--- config.mk ---
export PLATFORM = ihp-sg13g2
export DESIGN_NAME = la_rrarb_flat
export DESIGN_NICKNAME = d
export VERILOG_FILES = /design/src/rtl/la_rrarb_if.sv /design/src/rtl/la_rrarb.sv /design/src/flat_wrapper.sv
export SDC_FILE = /design/constraint.sdc
export NUM_CORES = 1
export LEC_CHECK = 0
export ABC_AREA = 1
export BUFFER_PORTS_ARGS = -buffer_cell sg13g2_buf_4
export CAP_MARGIN = 20
export CORE_AREA = 24 24 87 90
export DETAILED_ROUTE_END_ITERATION = 8
export DIE_AREA = 0 0 111 114
export PLACE_DENSITY = 0.73
export SETUP_SLACK_MARGIN = 0.4
export SLEW_MARGIN = 10
export SYNTH_ARGS = -nofsm -noshare
export SYNTH_HDL_FRONTEND = slang
export SYNTH_SLANG_ARGS = --single-unit
--- constraint.sdc ---
create_clock -name clk -period 1.1 [get_ports clk]
set_input_delay 0.22 -clock clk [delete_from_list [all_inputs] [get_ports clk]]
set_output_delay 0.22 -clock clk [all_outputs]
set_load 0.02 [all_outputs]
--- src/rtl/la_rrarb_if.sv ---
// Request/grant bundle for la_rrarb: the requester side drives master, the arbiter uses slave.
interface la_rrarb_if #(
   parameter int unsigned N = 4
) ();
   localparam int unsigned IdW = (N > 1) ? $clog2(N) : 1;

   logic           en;
   logic [N-1:0]   req;
   logic [N-1:0]   mask;
   logic           lock;
   logic [N-1:0]   gnt;
   logic           gnt_valid;
   logic [IdW-1:0] gnt_id;

   modport master (
      output en, req, mask, lock,
      input  gnt, gnt_valid, gnt_id
   );

   modport slave (
      input  en, req, mask, lock,
      output gnt, gnt_valid, gnt_id
   );
endinterface

--- src/rtl/la_rrarb.sv ---
// Round-robin arbiter with registered, sticky, one-hot grants and a per-holder burst limit.
// Handover happens on the releasing edge, so the grant never bubbles through idle.
module la_rrarb #(
   parameter int unsigned N       = 4,
   parameter int unsigned MAXHOLD = 8,
   parameter string       PROP    = "DEFAULT"
) (
   input logic       clk,
   input logic       nreset,
   la_rrarb_if.slave bus
);
   localparam int unsigned     IdW    = (N > 1) ? $clog2(N) : 1;
   localparam int unsigned     CntW   = (MAXHOLD == 0) ? 8 : $clog2(MAXHOLD + 1);
   localparam logic [CntW-1:0] CntMax = (MAXHOLD == 0) ? '1 : CntW'(MAXHOLD);

   typedef enum logic {StIdle, StGrant} state_e;

   state_e          state_q, state_d;
   logic [N-1:0]    gnt_q, gnt_d;
   logic [IdW-1:0]  id_q, id_d;
   logic [IdW-1:0]  ptr_q, ptr_d;
   logic [CntW-1:0] cnt_q, cnt_d;

   logic [N-1:0]    qreq;
   logic [IdW-1:0]  ptr_rel;
   logic [IdW:0]    win_idle, win_rel;
   logic            rel;

   // Cyclic first-set search from start; MSB of the result flags a hit.
   function automatic logic [IdW:0] pick(input logic [N-1:0] q, input logic [IdW-1:0] start);
      logic [IdW:0] res;
      int unsigned  idx;
      res = '0;
      for (int i = N - 1; i >= 0; i--) begin
         idx = (32'(start) + 32'(i)) % N;
         if (q[idx]) res = {1'b1, idx[IdW-1:0]};
      end
      return res;
   endfunction

   always_comb begin
      qreq     = bus.req & ~bus.mask;
      ptr_rel  = (id_q == IdW'(N - 1)) ? '0 : id_q + 1'b1;
      win_idle = pick(qreq, ptr_q);
      win_rel  = pick(qreq, ptr_rel);
      rel      = !qreq[id_q]
               || ((MAXHOLD != 0) && (cnt_q == CntMax) && !bus.lock)
               || (!bus.en && !bus.lock);
   end

   always_comb begin
      state_d = state_q;
      gnt_d   = gnt_q;
      id_d    = id_q;
      ptr_d   = ptr_q;
      cnt_d   = cnt_q;
      unique case (state_q)
         StIdle: begin
            if (bus.en && win_idle[IdW]) begin
               state_d                = StGrant;
               id_d                   = win_idle[IdW-1:0];
               gnt_d                  = '0;
               gnt_d[win_idle[IdW-1:0]] = 1'b1;
               cnt_d                  = CntW'(1);
            end
         end
         StGrant: begin
            if (rel) begin
               ptr_d = ptr_rel;
               // Searching from holder+1 leaves the old holder last, so it re-wins only alone.
               if (bus.en && win_rel[IdW]) begin
                  id_d                    = win_rel[IdW-1:0];
                  gnt_d                   = '0;
                  gnt_d[win_rel[IdW-1:0]] = 1'b1;
                  cnt_d                   = CntW'(1);
               end else begin
                  state_d = StIdle;
                  id_d    = '0;
                  gnt_d   = '0;
                  cnt_d   = '0;
               end
            end else if (cnt_q != CntMax) begin
               cnt_d = cnt_q + 1'b1;
            end
         end
         default: begin
            state_d = StIdle;
            gnt_d   = '0;
            id_d    = '0;
            cnt_d   = '0;
         end
      endcase
   end

   always_ff @(posedge clk or negedge nreset) begin
      if (!nreset) begin
         state_q <= StIdle;
         gnt_q   <= '0;
         id_q    <= '0;
         ptr_q   <= '0;
         cnt_q   <= '0;
      end else begin
         state_q <= state_d;
         gnt_q   <= gnt_d;
         id_q    <= id_d;
         ptr_q   <= ptr_d;
         cnt_q   <= cnt_d;
      end
   end

   assign bus.gnt       = gnt_q;
   assign bus.gnt_valid = |gnt_q;
   assign bus.gnt_id    = id_q;
endmodule

--- src/flat_wrapper.sv ---
// flat-port wrapper written by rule: the top's interface ports become plain ports
module la_rrarb_flat 
#(
   parameter int unsigned N       = 4,
   parameter int unsigned MAXHOLD = 8,
   parameter string       PROP    = "       "
)
  (clk, nreset, bus_en, bus_req, bus_mask, bus_lock, bus_gnt, bus_gnt_valid, bus_gnt_id);
  la_rrarb_if #(.N(N)) bus_i ();
  input logic clk;
  input logic nreset;
  input wire logic [$bits(bus_i.en)-1:0] bus_en;
  input wire logic [$bits(bus_i.req)-1:0] bus_req;
  input wire logic [$bits(bus_i.mask)-1:0] bus_mask;
  input wire logic [$bits(bus_i.lock)-1:0] bus_lock;
  output wire logic [$bits(bus_i.gnt)-1:0] bus_gnt;
  output wire logic [$bits(bus_i.gnt_valid)-1:0] bus_gnt_valid;
  output wire logic [$bits(bus_i.gnt_id)-1:0] bus_gnt_id;
  assign bus_i.en = bus_en;
  assign bus_i.req = bus_req;
  assign bus_i.mask = bus_mask;
  assign bus_i.lock = bus_lock;
  assign bus_gnt = bus_i.gnt;
  assign bus_gnt_valid = bus_i.gnt_valid;
  assign bus_gnt_id = bus_i.gnt_id;
  la_rrarb #(.N(N), .MAXHOLD(MAXHOLD), .PROP(PROP)) u_core (.clk(clk), .nreset(nreset), .bus(bus_i));
endmodule
== Word-level counts from Yosys, hierarchy flattened ==
Index checks and enable logic that the tools add are counted.
Operators by class
  add/sub/neg operators: 8
  magnitude comparators: 13
  equal/unequal tests: 6
  mux-type cells: 48
  bitwise operators: 3
  reduce and logical (&&, ||, !) cells: 15
Operators by type and width (number)
  $lt 2x3->1 const B: 11
  $mux 3: 8
  $mux 4: 6
  $bmux 1 s2: 9
  $pmux 4 s2: 2
  $mux 1: 15
  $add 2x2->2 const B: 4
  $mux 2: 4
  $add 2x1->2 const B: 3
  $logic_and 1x1->1: 6
  $reduce_and 2->1: 3
  $add 4x1->4 const B: 1
  $and 4x4->4: 1
  $demux 1 s2: 2
  $eq 4x4->1 const B: 1
  $ge 2x1->1 const B: 2
  $ne 4x4->1 const B: 1
  $not 4->4: 1
  $pmux 2 s2: 1
  $reduce_or 4->1: 1
  $logic_not 1->1: 3
  $ne 3x3->1 const B: 1
  $eq 2x2->1 const B: 1
  $logic_or 1x1->1: 2
  other kinds (4): 4
Storage, ports and cells
  register bits after elaboration: 13
  input bits: 12
  output and inout bits: 7
  logic and storage cells: 98

== Longest topological paths before layout ==
Gate-level depths: netlist of the first run.
  depth in word-level cells: 16
  mapped depth: 15
  gate-level depth less buffers: 15

== Worst setup path after synthesis of the first run ==
Ideal clock, no wire load.
  path kind: register to register
  from: register u_core.id_q[0], in the netlist u_core.bus.gnt_id[0]
  to: register u_core.gnt_q[2], in the netlist u_core.bus.gnt[2]
  library setup time: 120 ps
  data arrival time: 1110 ps
  slack: -130 ps
  stages on the path, launching flop included: 12
  period minus slack after synthesis: 1230 ps
  cell sequence: dfrbpq_1 > buf_8 > nand3_1 > nand2_2 > inv_2 > o21ai_1 > nand2_1 > nor2b_2 > nor2_2 > o21ai_1 > nor2_1 > nor2_1
Between the ends
  cells in the longest elaborated chain, start to end: 16
  elaborated cells between the ends (all ways): 34
  classes of those cells: add/sub: 4; order compare: 2; eq/ne: 2; mux: 20; reduce/logical: 6
Ends and longest elaborated chain
  start: declaration: line la_rrarb.sv:20  | logic [IdW-1:0] id_q, id_d;
  start signal: assignment: line la_rrarb.sv:105  | id_q <= id_d;
  $add 2x1->2 or $eq 2x2->1 (tied branches): line la_rrarb.sv:43  | ptr_rel = (id_q == IdW'(N - 1)) ? '0 : id_q + 1'b1;
  $mux 2: line la_rrarb.sv:43
  $add 2x2->2: line la_rrarb.sv:35  | idx = (32'(start) + 32'(i)) % N;
  $bmux 1 s2: line la_rrarb.sv:36  | if (q[idx]) res = {1'b1, idx[IdW-1:0]};
  $mux 1 (implied by the code): line la_rrarb.sv:36
  $mux 3 (4 in a row): line la_rrarb.sv:36
  $lt 2x3->1 (implied by the code) or $ge 2x1->1 (tied branches): line la_rrarb.sv:74  | gnt_d[win_rel[IdW-1:0]] = 1'b1;
  $logic_and 1x1->1 (implied by the code): line la_rrarb.sv:74
  $mux 1 (implied by the code): line la_rrarb.sv:74
  $demux 1 s2: line la_rrarb.sv:74
  $mux 4: line la_rrarb.sv:71  | if (bus.en && win_rel[IdW]) begin
  $mux 4: line la_rrarb.sv:68  | if (rel) begin
  $pmux 4 s2: line la_rrarb.sv:57  | unique case (state_q)
  end signal: assignment: line la_rrarb.sv:104  | gnt_q <= gnt_d;
  end: declaration: line la_rrarb.sv:19  | logic [N-1:0] gnt_q, gnt_d;
Several ways; a longest one is shown, not always the timed one. The select of a mux whose other input is x is not followed.
A chain may end at the register's enable or synchronous reset.

== Worst setup path in the final report of the first run ==
  from: register u_core.id_q[0], in the netlist u_core.bus.gnt_id[0]
  to: register u_core.id_q[1], in the netlist u_core.bus.gnt_id[1]
Between the ends
  cells in the longest elaborated chain, start to end: 13
  elaborated cells between the ends (all ways): 29
  classes of those cells: add/sub: 4; eq/ne: 2; mux: 18; reduce/logical: 5
Ends and longest elaborated chain (line)
  $add 2x1->2 or $eq 2x2->1 (tied branches): la_rrarb.sv:43
  $mux 2: la_rrarb.sv:43
  $add 2x2->2: la_rrarb.sv:35
  $bmux 1 s2: la_rrarb.sv:36
  $mux 1 (implied by the code): la_rrarb.sv:36
  $mux 3 (4 in a row): la_rrarb.sv:36
  $logic_and 1x1->1: la_rrarb.sv:71
  $mux 2: la_rrarb.sv:71
  $mux 2: la_rrarb.sv:68
  $pmux 2 s2: la_rrarb.sv:57
Several ways; a longest one is shown, not always the timed one. The select of a mux whose other input is x is not followed.

==> flow_summary_export.csv, run 1 <==
group,metric,value,unit
route,vias_per_cell,5.41,
outcome,status,"finished with violations",
logic_synthesis,synth_sequential_area_ratio,32.1,%
final_layout,syn_to_final_growth,55.6,%
placed_design,post-place-ws,-222,ps
clock_tree,clock-sinks,13,
floorplan,die_area,12700,um2
logic_synthesis,synth_comb_area_leader,"simple AND/OR/NAND/NOR gates",
route,detail-route-antenna-nets,0,
power_and_ir_drop,p_clk_share,4.5,%
critical_path,cpMaxStageDelayCell,"dfrbpq_2",
power_and_ir_drop,netSwitchingFraction,38.4,%
power_and_ir_drop,leakagePower,0.0692,uW
placed_design,place.gp.congestion,0.472,
global_routing,grt-ovfl-total,0,
logic_synthesis,yosysUniqueCellTypes,22,
timing,setup_viol,13,
floorplan,die_width,111,um
global_routing,grt_pass1_vias,1344,
critical_path,path_cells,"nand3_1 > nand2_2 > inv_2 > o21ai_1 > nand2_1 > nor2b_2 > nor2_2 > inv_4 > nor2b_1 > a22oi_1",
power_and_ir_drop,pwr_density_cell,1160,nW/um2
global_routing,grt.busiest_layer,"Metal2",
logic_synthesis,muxShareOfSynthArea,0.916,%
final_layout,finalNetCount,279,
critical_path,cp.required,1140,ps
clock_tree,cts_root_buffer,"buf_2",
power_and_ir_drop,combPwrFrac,66.6,%
final_layout,fill_cells,176,
timing,period_needed,1340,ps
logic_synthesis,synthesis.area,1980,um2
flow_run,cap_violations,0,
global_routing,grt_usage,5.82,%
logic_synthesis,ys_warn_count,1,
route,wl_per_cell,20.3,um
final_layout,fin_util,81.1,%
critical_path,arrival,1390,ps
power_and_ir_drop,peakVddDrop,13600,uV
final_layout,antenna_cells,0,
clock_tree,cts_buffers,3,
route,dr.pass1.iters,4,
timing,timing.hold.ws,235,ps
logic_synthesis,synthXorXnorAreaFrac,2.93,%
final_layout,multi_input_comb_area,1250,um2
logic_synthesis,synth_seq_cells,13,
timing,fin_tns_setup,-2400,ps
clock_tree,clock_path_buffers,2,
power_and_ir_drop,internal_power,2190,uW
min_path,hp-class,"in -> async",
clock_tree,htreeDepth,1,
logic_synthesis,synthTopCellsByArea,"dfrbpq_1, nand2_1, nor2_1, nand3_1, inv_1",
critical_path,cp-end-kind,"flop",
critical_path,reg2reg_slack,-240,ps
final_layout,seqCellArea,650,um2
route,vias,1440,
route,routed_wl,5.39,mm
timing,relSlewSlack,90.8,%
floorplan,well_tap_count,0,
timing,drv_fanout,0,
final_layout,final_common_cell,"buf_1",
clock_tree,clk-insertion-delay-late,180,ps
logic_synthesis,yosys.area.top_type_share,32.1,%
critical_path,worstSetupPathType,"reg -> reg",
final_layout,drive_gt1_share,23.3,%
floorplan,pin_count,19,
critical_path,cp.buffers_inverters,2,
critical_path,startpoint_type,"flop",
logic_synthesis,synth_largest_area_cell,"dfrbpq_1",
timing,fmax,744,MHz
timing,hold_violations,0,
global_routing,gr-usage-metal3,7.76,%
route,drt_iter0_drc,106,
global_routing,grt_start_max_net_pins,9,
timing,worst_pin_slew,231,ps
global_routing,antenna_found_initial,0,
global_routing,grt_pass1_wl,8.17,mm
logic_synthesis,synth-simple-area-share,47.9,%
logic_synthesis,syn_nets,189,
global_routing,gr-usage-metal4,0.347,%
logic_synthesis,avgSynthCellArea,11.2,um2
timing,rsz0062_at_grt,"true",
timing,period_share,122,%
clock_tree,cts_tree,"done",
critical_path,critPathTopFamily,"simple AND/OR/NAND/NOR gates",
critical_path,slowest_delay,250,ps
logic_synthesis,synth_compound_area_share,8.24,%
floorplan,row_count,16,
placed_design,dp_hpwl,3.72,mm
floorplan,die_y,114,um
power_and_ir_drop,p_seq_share,28.9,%
timing,drv_slew,0,
logic_synthesis,synth_cells,177,
clock_tree,path_clk_slew,80,ps
critical_path,critPathMaxFanout,7,
floorplan,core-area,3800,um2
route,drcViolationCount,0,
final_layout,final_cell_mix,"buf_1, nand2_1, nor2_1",
power_and_ir_drop,power.switching,1370,uW
outcome,violations,"negative setup slack",
floorplan,initial_core_util,52.1,%
placed_design,portBuffers,18,
timing,fin_skew,3.98,ps
global_routing,use_metal2,16.4,%
timing,fin_ws,-243,ps
Yosys cell counts (all sizes together):
cell and n:
a22oi 2, xor2 1, mux2 1, nand3 20
nor2b 6, dfrbpq 13, nand3b 2, nand2b 5
a21oi 7, nor2 30, xnor2 3, nand2 54
inv 22, o21ai 8, buf 1, and2 2
flip-flops by register name, summed over array words and instances (netlist names):
signal,flops
u_core.state_q,1
u_core.ptr_q,2
u_core.bus.gnt,4
u_core.cnt_q,4
u_core.bus.gnt_id,2
cell families (layout without fill, tap and decap cells):
group,Yosys count,in the layout
buffers and inverters,23,112
and+or+nand+nor,119,119
xor gates and xnor gates,4,4
muxes,1,1
DFF,13,13
AOI/OAI and AO/OA,17,17
cell type report:
type | count | share of cell area [%]
multi-input cells | 141 | 40.6
clock inverters | 1 | 0.177
inverters | 22 | 4.30
repair buffers | 86 | 33.0
clock buffers | 3 | 0.883
flip-flops and latches | 13 | 21.1
what timing repair did:
item | CTS | global route
endpoints found under the hold margin | 0 | 0
endpoints found under the setup margin | 20 | 20
pin swaps | 8 | 14
gates resized for setup | 32 | 13
hold buffers | 0 | 0
setup buffers | 11 | 7
path summary, 6_finish.rpt:
check,from,to,cells past startpoint
setup / recovery,u_core.bus.gnt_id[0],u_core.bus.gnt_id[1],10
hold / removal,nreset,u_core.bus.gnt_id[1],1
setup reg to reg,u_core.bus.gnt_id[0],u_core.bus.gnt_id[1],10
hold reg to reg,u_core.cnt_q[3],u_core.cnt_q[3],2
max in group asynchronous,nreset,u_core.bus.gnt[3],2
min in group clk,u_core.cnt_q[3],u_core.cnt_q[3],2
metrics by stage:
| stage | total power [uW] | instance area [um2] | cells |
|---|---|---|---|
| 6_report | 3560 | 3080 | 266 |
| 5_1_grt | 3810 | 3080 | 266 |
| 4_1_cts | 3290 | 2960 | 259 |
| 3_5_place_dp | 2630 | 2590 | 244 |
| 3_3_place_gp | 2560 | 2590 | 244 |
| 2_1_floorplan | 2030 | 1990 | 177 |
layer usage:
layer | wire (um) | up-vias | share of wire, %
Metal2 | 3140 | 644 | 58
Metal1 | - | 743 | -
Metal5 | 0 | - | 0
Metal4 | 283 | 0 | 5.3
Metal3 | 1960 | 53 | 36
power by group through the flow:
stage | Sequential, uW | Combinational [uW] | Clock, uW
floorplan | 1050 | 976 | 0
global placement | 1010 | 1550 | 0
detailed placement | 1020 | 1610 | 0
CTS | 1020 | 2110 | 163
global route | 1040 | 2590 | 179
finish | 1030 | 2380 | 160
(Power assumes the default switching activity.)
==> run 2: changes to the inputs <==
==> constraint.sdc (replaced) <==
create_clock -name clk -period 1.1 [get_ports clk]
set_input_delay 0.11 -clock clk [delete_from_list [all_inputs] [get_ports clk]]
set_output_delay 0.11 -clock clk [all_outputs]
set_load 0.02 [all_outputs]
==> run 2 against run 1 <==
Non-clock buffer count down 5. Sequential power about the same. The run still ends with negative setup slack unresolved. Worst hold slack worse by 110 ps. Clock skew down 0.99 ps. Combinational power down 9.2%. Critical endpoint is now u_core.cnt_q[0]. Cell area down 4.9%. Clock power about the same.
==> flow_summary_export.csv, run 2 (same netlist as run 1, synthesis figures left out) <==
group,metric,value,unit
placed_design,dp_hpwl,3.75,mm
timing,drv_slew,0,
global_routing,grt_pass1_wl,7.91,mm
power_and_ir_drop,p_total,3340,uW
route,wl_metal2,2.98,mm
final_layout,finalNetCount,274,
final_layout,fill_cells,171,
power_and_ir_drop,peakVddDrop,14600,uV
route,route.metal3.wl,1.89,mm
critical_path,critPathTopFamily,"simple AND/OR/NAND/NOR gates",
min_path,hp-class,"in -> async",
clock_tree,htreeDepth,1,
clock_tree,cts_root_buffer,"buf_2",
route,wl_per_cell,19.5,um
global_routing,grt-ovfl-total,0,
timing,fin_ws,-179,ps
outcome,violations,"negative setup slack",
critical_path,cp.buffers_inverters,2,
critical_path,r2r_start,"u_core.bus.gnt_id[0]",
route,vias,1385,
final_layout,final_common_cell,"buf_1",
floorplan,die_y,114,um
timing,period_share,116,%
global_routing,grt_start_max_net_pins,9,
flow_run,cap_violations,0,
clock_tree,path_clk_slew,80,ps
floorplan,initial_core_util,52.1,%
critical_path,worst_r2r_endpoint,"u_core.cnt_q[0]",
timing,rsz0062_at_grt,"true",
critical_path,cpMaxStageDelayCell,"dfrbpq_2",
placed_design,place.gp.congestion,0.472,
power_and_ir_drop,pwr_density_cell,1140,nW/um2
floorplan,die_width,111,um
final_layout,final_cell_mix,"buf_1, nand2_1, nor2_1",
critical_path,worstSetupPathType,"reg -> reg",
route,drcViolationCount,0,
floorplan,well_tap_count,0,
critical_path,cp-end-kind,"flop",
timing,period_needed,1280,ps
global_routing,grt_usage,5.55,%
timing,fmax,782,MHz
clock_tree,cts_buffers,3,
critical_path,slowest_delay,240,ps
route,drt_iter0_drc,89,
final_layout,antenna_cells,0,
floorplan,core-area,3800,um2
critical_path,path_cells,"nand3_1 > nand2_2 > inv_2 > o21ai_1 > nand2_1 > nor2b_2 > buf_1 > a21oi_2 > mux2_1",
route,routed_wl,5.10,mm
critical_path,arrival,1350,ps
route,wl_metal4,220,um
final_layout,fin_util,77.1,%
clock_tree,clock-sinks,13,
timing,worst_pin_slew,251,ps
timing,setup_viol,13,
critical_path,startpoint_type,"flop",
route,detail-route-antenna-nets,0,
floorplan,row_count,16,
power_and_ir_drop,leakagePower,0.0772,uW
route,dr.pass1.iters,4,
floorplan,die_area,12700,um2
final_layout,drive_gt1_share,26.4,%
critical_path,r2r_cells,9,
route,vias_per_cell,5.31,
critical_path,cp.required,1170,ps
final_layout,syn_to_final_growth,47.9,%
clock_tree,clock_path_buffers,2,
clock_tree,clk-insertion-delay-late,180,ps
timing,fin_skew,2.99,ps
clock_tree,cts_tree,"done",
critical_path,worst-path-stages,9,
global_routing,antenna_found_initial,0,
timing,hold_violations,0,
timing,relSlewSlack,90.0,%
timing,drv_fanout,0,
placed_design,portBuffers,18,
global_routing,grt_pass1_vias,1334,
floorplan,pin_count,19,
outcome,status,"finished with violations",
critical_path,critPathMaxFanout,6,
timing,timing.hold.ws,125,ps
critical_path,reg2reg_slack,-180,ps
## run 2: cell types whose count changed in the layout (fill, tap and decap cells not counted), moves of 3 or more
cell     change
buf_16       -4
buf_2        +3
nand2_2      +5
nand2_1      -5
buf_1        -5
## run 2: layout make-up
class	count	area, um2	share of cell area [%]
clock buffers	3	27.2	0.929
clock inverters	1	5.44	0.186
inverters	22	134	4.58
multi-input cells	141	1270	43.5
flip-flops and latches	13	650	22.2
repair buffers	81	840	28.7
## run 2: worst max-delay path by stage
stage / startpoint / end / slack (ps)
4_1_cts: u_core.bus.gnt_id[0] / u_core.bus.gnt[2] / -110
2_1_floorplan: u_core.bus.gnt_id[0] / u_core.bus.gnt[2] / -80
3_5_place_dp: bus_req[0] / u_core.bus.gnt_id[0] / -200
6_report: u_core.bus.gnt_id[0] / u_core.cnt_q[0] / -180
5_1_grt: u_core.bus.gnt_id[0] / u_core.cnt_q[0] / -300
3_3_place_gp: bus_req[1] / u_core.bus.gnt_id[0] / -140
## run 2: worst register-to-register path, delay by kind of cell, from the launching register on
kind / cells / stage delay, ps
muxes: 1 / 150
and+or+nand+nor: 4 / 400
buffers and inverters: 2 / 150
DFF: 1 / 240
AOI/OAI and AO/OA: 2 / 220
## run 2: layer usage
metal,share of wire [%],global-route usage (%),vias up
Metal1,-,-,736
Metal2,59,15.1,603
Metal3,37,8.01,46
Metal4,4.3,0.116,0
Metal5,0,0,-
## run 2: metrics by stage
step	std cells	area, um2	worst slack (ps)	setup TNS (ps)
2_1_floorplan	177	1990	-75.9	-525
3_3_place_gp	242	2570	-135	-684
3_5_place_dp	242	2570	-203	-1530
4_1_cts	255	2740	-113	-935
5_1_grt	261	2930	-296	-3190
6_report	261	2930	-179	-1680
## run 2: what timing repair did
| action | CTS | global route |
|---|---|---|
| hold buffers | 0 | 0 |
| gates resized for setup | 20 | 23 |
| pin swaps | 13 | 12 |
| setup buffers | 9 | 6 |
| endpoints found under the setup margin | 16 | 19 |
## run 2: power by group
group	internal (uW)	total [uW]	switching (uW)
logic	1030	2160	1120
clock network	57.8	159	101
registers	917	1030	110
==> run 3: changes to the inputs <==
- SETUP_SLACK_MARGIN: 0.4 -> default
==> run 3 against run 2 <==
The run still ends with negative setup slack unresolved. Non-clock buffer count shrank 4. Sequential share of layout area grew 0.43 points. First-iteration DRC count shrank 31%. Sequential power is essentially flat. Combinational power shrank 8%. Highest routed layer unchanged.
==> flow_summary_export.csv, run 3 (same netlist as run 1, synthesis figures left out) <==
group,metric,value,unit
placed_design,place.gp.congestion,0.472,
route,detail-route-antenna-nets,0,
clock_tree,cts_root_buffer,"buf_2",
critical_path,cp.required,1170,ps
final_layout,syn_to_final_growth,43.0,%
route,drt_iter0_drc,61,
clock_tree,cts_tree,"done",
critical_path,startpoint_type,"flop",
route,route.metal3.wl,1.84,mm
floorplan,well_tap_count,0,
placed_design,dp_hpwl,3.57,mm
route,routed_wl,4.76,mm
outcome,violations,"negative setup slack",
final_layout,fill_cells,188,
critical_path,r2r_cells,13,
timing,fin_skew,4.10,ps
global_routing,grt_start_max_net_pins,9,
power_and_ir_drop,p_total,3150,uW
critical_path,arrival,1360,ps
global_routing,grt-ovfl-total,0,
placed_design,portBuffers,18,
timing,drv_slew,0,
outcome,status,"finished with violations",
clock_tree,path_clk_slew,80,ps
critical_path,cp-end-kind,"flop",
timing,fin_tns_setup,-1240,ps
route,vias,1363,
floorplan,die_y,114,um
timing,timing.hold.ws,123,ps
power_and_ir_drop,peakVddDrop,30100,uV
global_routing,grt_pass1_vias,1297,
final_layout,final_cell_mix,"buf_1, nand2_1, nor2_1",
critical_path,r2r_start,"u_core.bus.gnt_id[0]",
clock_tree,postCtsHoldBufs,0,
timing,setup_viol,10,
final_layout,finalNetCount,270,
floorplan,initial_core_util,52.1,%
power_and_ir_drop,leakagePower,0.0794,uW
clock_tree,clock-sinks,13,
final_layout,instances_no_fill,257,
clock_tree,clk-insertion-delay-late,180,ps
critical_path,critPathMaxFanout,7,
critical_path,worstSetupPathType,"reg -> reg",
global_routing,grt_usage,4.98,%
flow_run,cap_violations,0,
floorplan,row_count,16,
power_and_ir_drop,pwr_density_cell,1110,nW/um2
route,wl_metal2,2.70,mm
timing,fin_ws,-194,ps
timing,period_needed,1290,ps
floorplan,die_width,111,um
floorplan,pin_count,19,
placed_design,placed_area,2600,um2
global_routing,grt_pass1_wl,7.14,mm
critical_path,crit_end,"u_core.bus.gnt[0]",
clock_tree,cts_buffers,3,
clock_tree,htreeDepth,1,
timing,fmax,773,MHz
final_layout,drive_gt1_share,25.7,%
timing,drv_fanout,0,
final_layout,antenna_cells,0,
route,wl_per_cell,18.5,um
final_layout,final_common_cell,"buf_1",
placed_design,dp.cells,246,
timing,hold_violations,0,
critical_path,setup.worst_path.start,"u_core.bus.gnt_id[0]",
global_routing,antenna_found_initial,0,
final_layout,postLayoutCellArea,2830,um2
critical_path,reg2reg_slack,-190,ps
floorplan,die_area,12700,um2
timing,worst_pin_slew,240,ps
timing,rsz0062_at_grt,"true",
final_layout,seqCellArea,640,um2
clock_tree,clock_path_buffers,2,
timing,relSlewSlack,90.4,%
min_path,hp-class,"in -> async",
route,drcViolationCount,0,
route,vias_per_cell,5.30,
route,wl_metal4,227,um
final_layout,multi_input_comb_area,1300,um2
floorplan,core-area,3800,um2
timing,period_share,118,%
route,dr.pass1.iters,4,
critical_path,worst_r2r_endpoint,"u_core.bus.gnt[0]",
-- run 3: worst min-delay path by stage --
stage,start,to,slack (ps),cells past startpoint
2_1_floorplan,nreset,u_core.bus.gnt[0],210,0
3_3_place_gp,nreset,u_core.cnt_q[3],310,1
3_5_place_dp,nreset,u_core.cnt_q[2],310,1
4_1_cts,nreset,u_core.bus.gnt_id[1],120,1
5_1_grt,nreset,u_core.bus.gnt_id[1],110,1
6_report,nreset,u_core.bus.gnt_id[1],120,1
-- run 3: layout make-up --
| type | instances | share of cell area [%] |
|---|---|---|
| flip-flops and latches | 13 | 22.6 |
| repair buffers | 77 | 25.7 |
| clock buffers | 3 | 0.960 |
| multi-input cells | 141 | 45.8 |
| clock inverters | 1 | 0.192 |
| inverters | 22 | 4.74 |
-- run 3: power breakdown --
part,total [uW],internal [uW],switching [uW]
sequential,1010,901,111
clock,158,57.7,100
combinational,1980,894,1090
total,3150,1850,1300
-- run 3: routing by layer --
layer   vias up  part of all wire (%)  GRT usage [%]
Metal2      598                    57           13.2
Metal4        0                   4.8          0.193
Metal5        -                     0              0
Metal3       39                    39           7.39
Metal1      726                     -              -
-- run 3: through the flow --
step / utilization (%) / setup slack [ps]
after floorplan: - / -75.9
after global placement: 68.5 / -134
after detailed placement: 68.5 / -152
after CTS: 70.5 / -108
after global routing: 74.5 / -306
final: 74.5 / -194
-- run 3: repair_timing --
item / CTS / global route
setup buffers: 1 / 7
endpoints found under the setup margin: 10 / 13
pin swaps: 9 / 14
resized for setup: 12 / 24
-- run 3: worst max-delay path, cell delays in order, from the launching register on --
cell      delay, ps
dfrbpq_2        240
inv_4            50
nand3_1          90
nand2_2          80
nor2_2           50
nand2_2          40
nand2_2          60
inv_1            60
nor2_2           50
nor2_2          160
buf_1           120
nand2_1          50
nor2_1           80
nor2_1           50
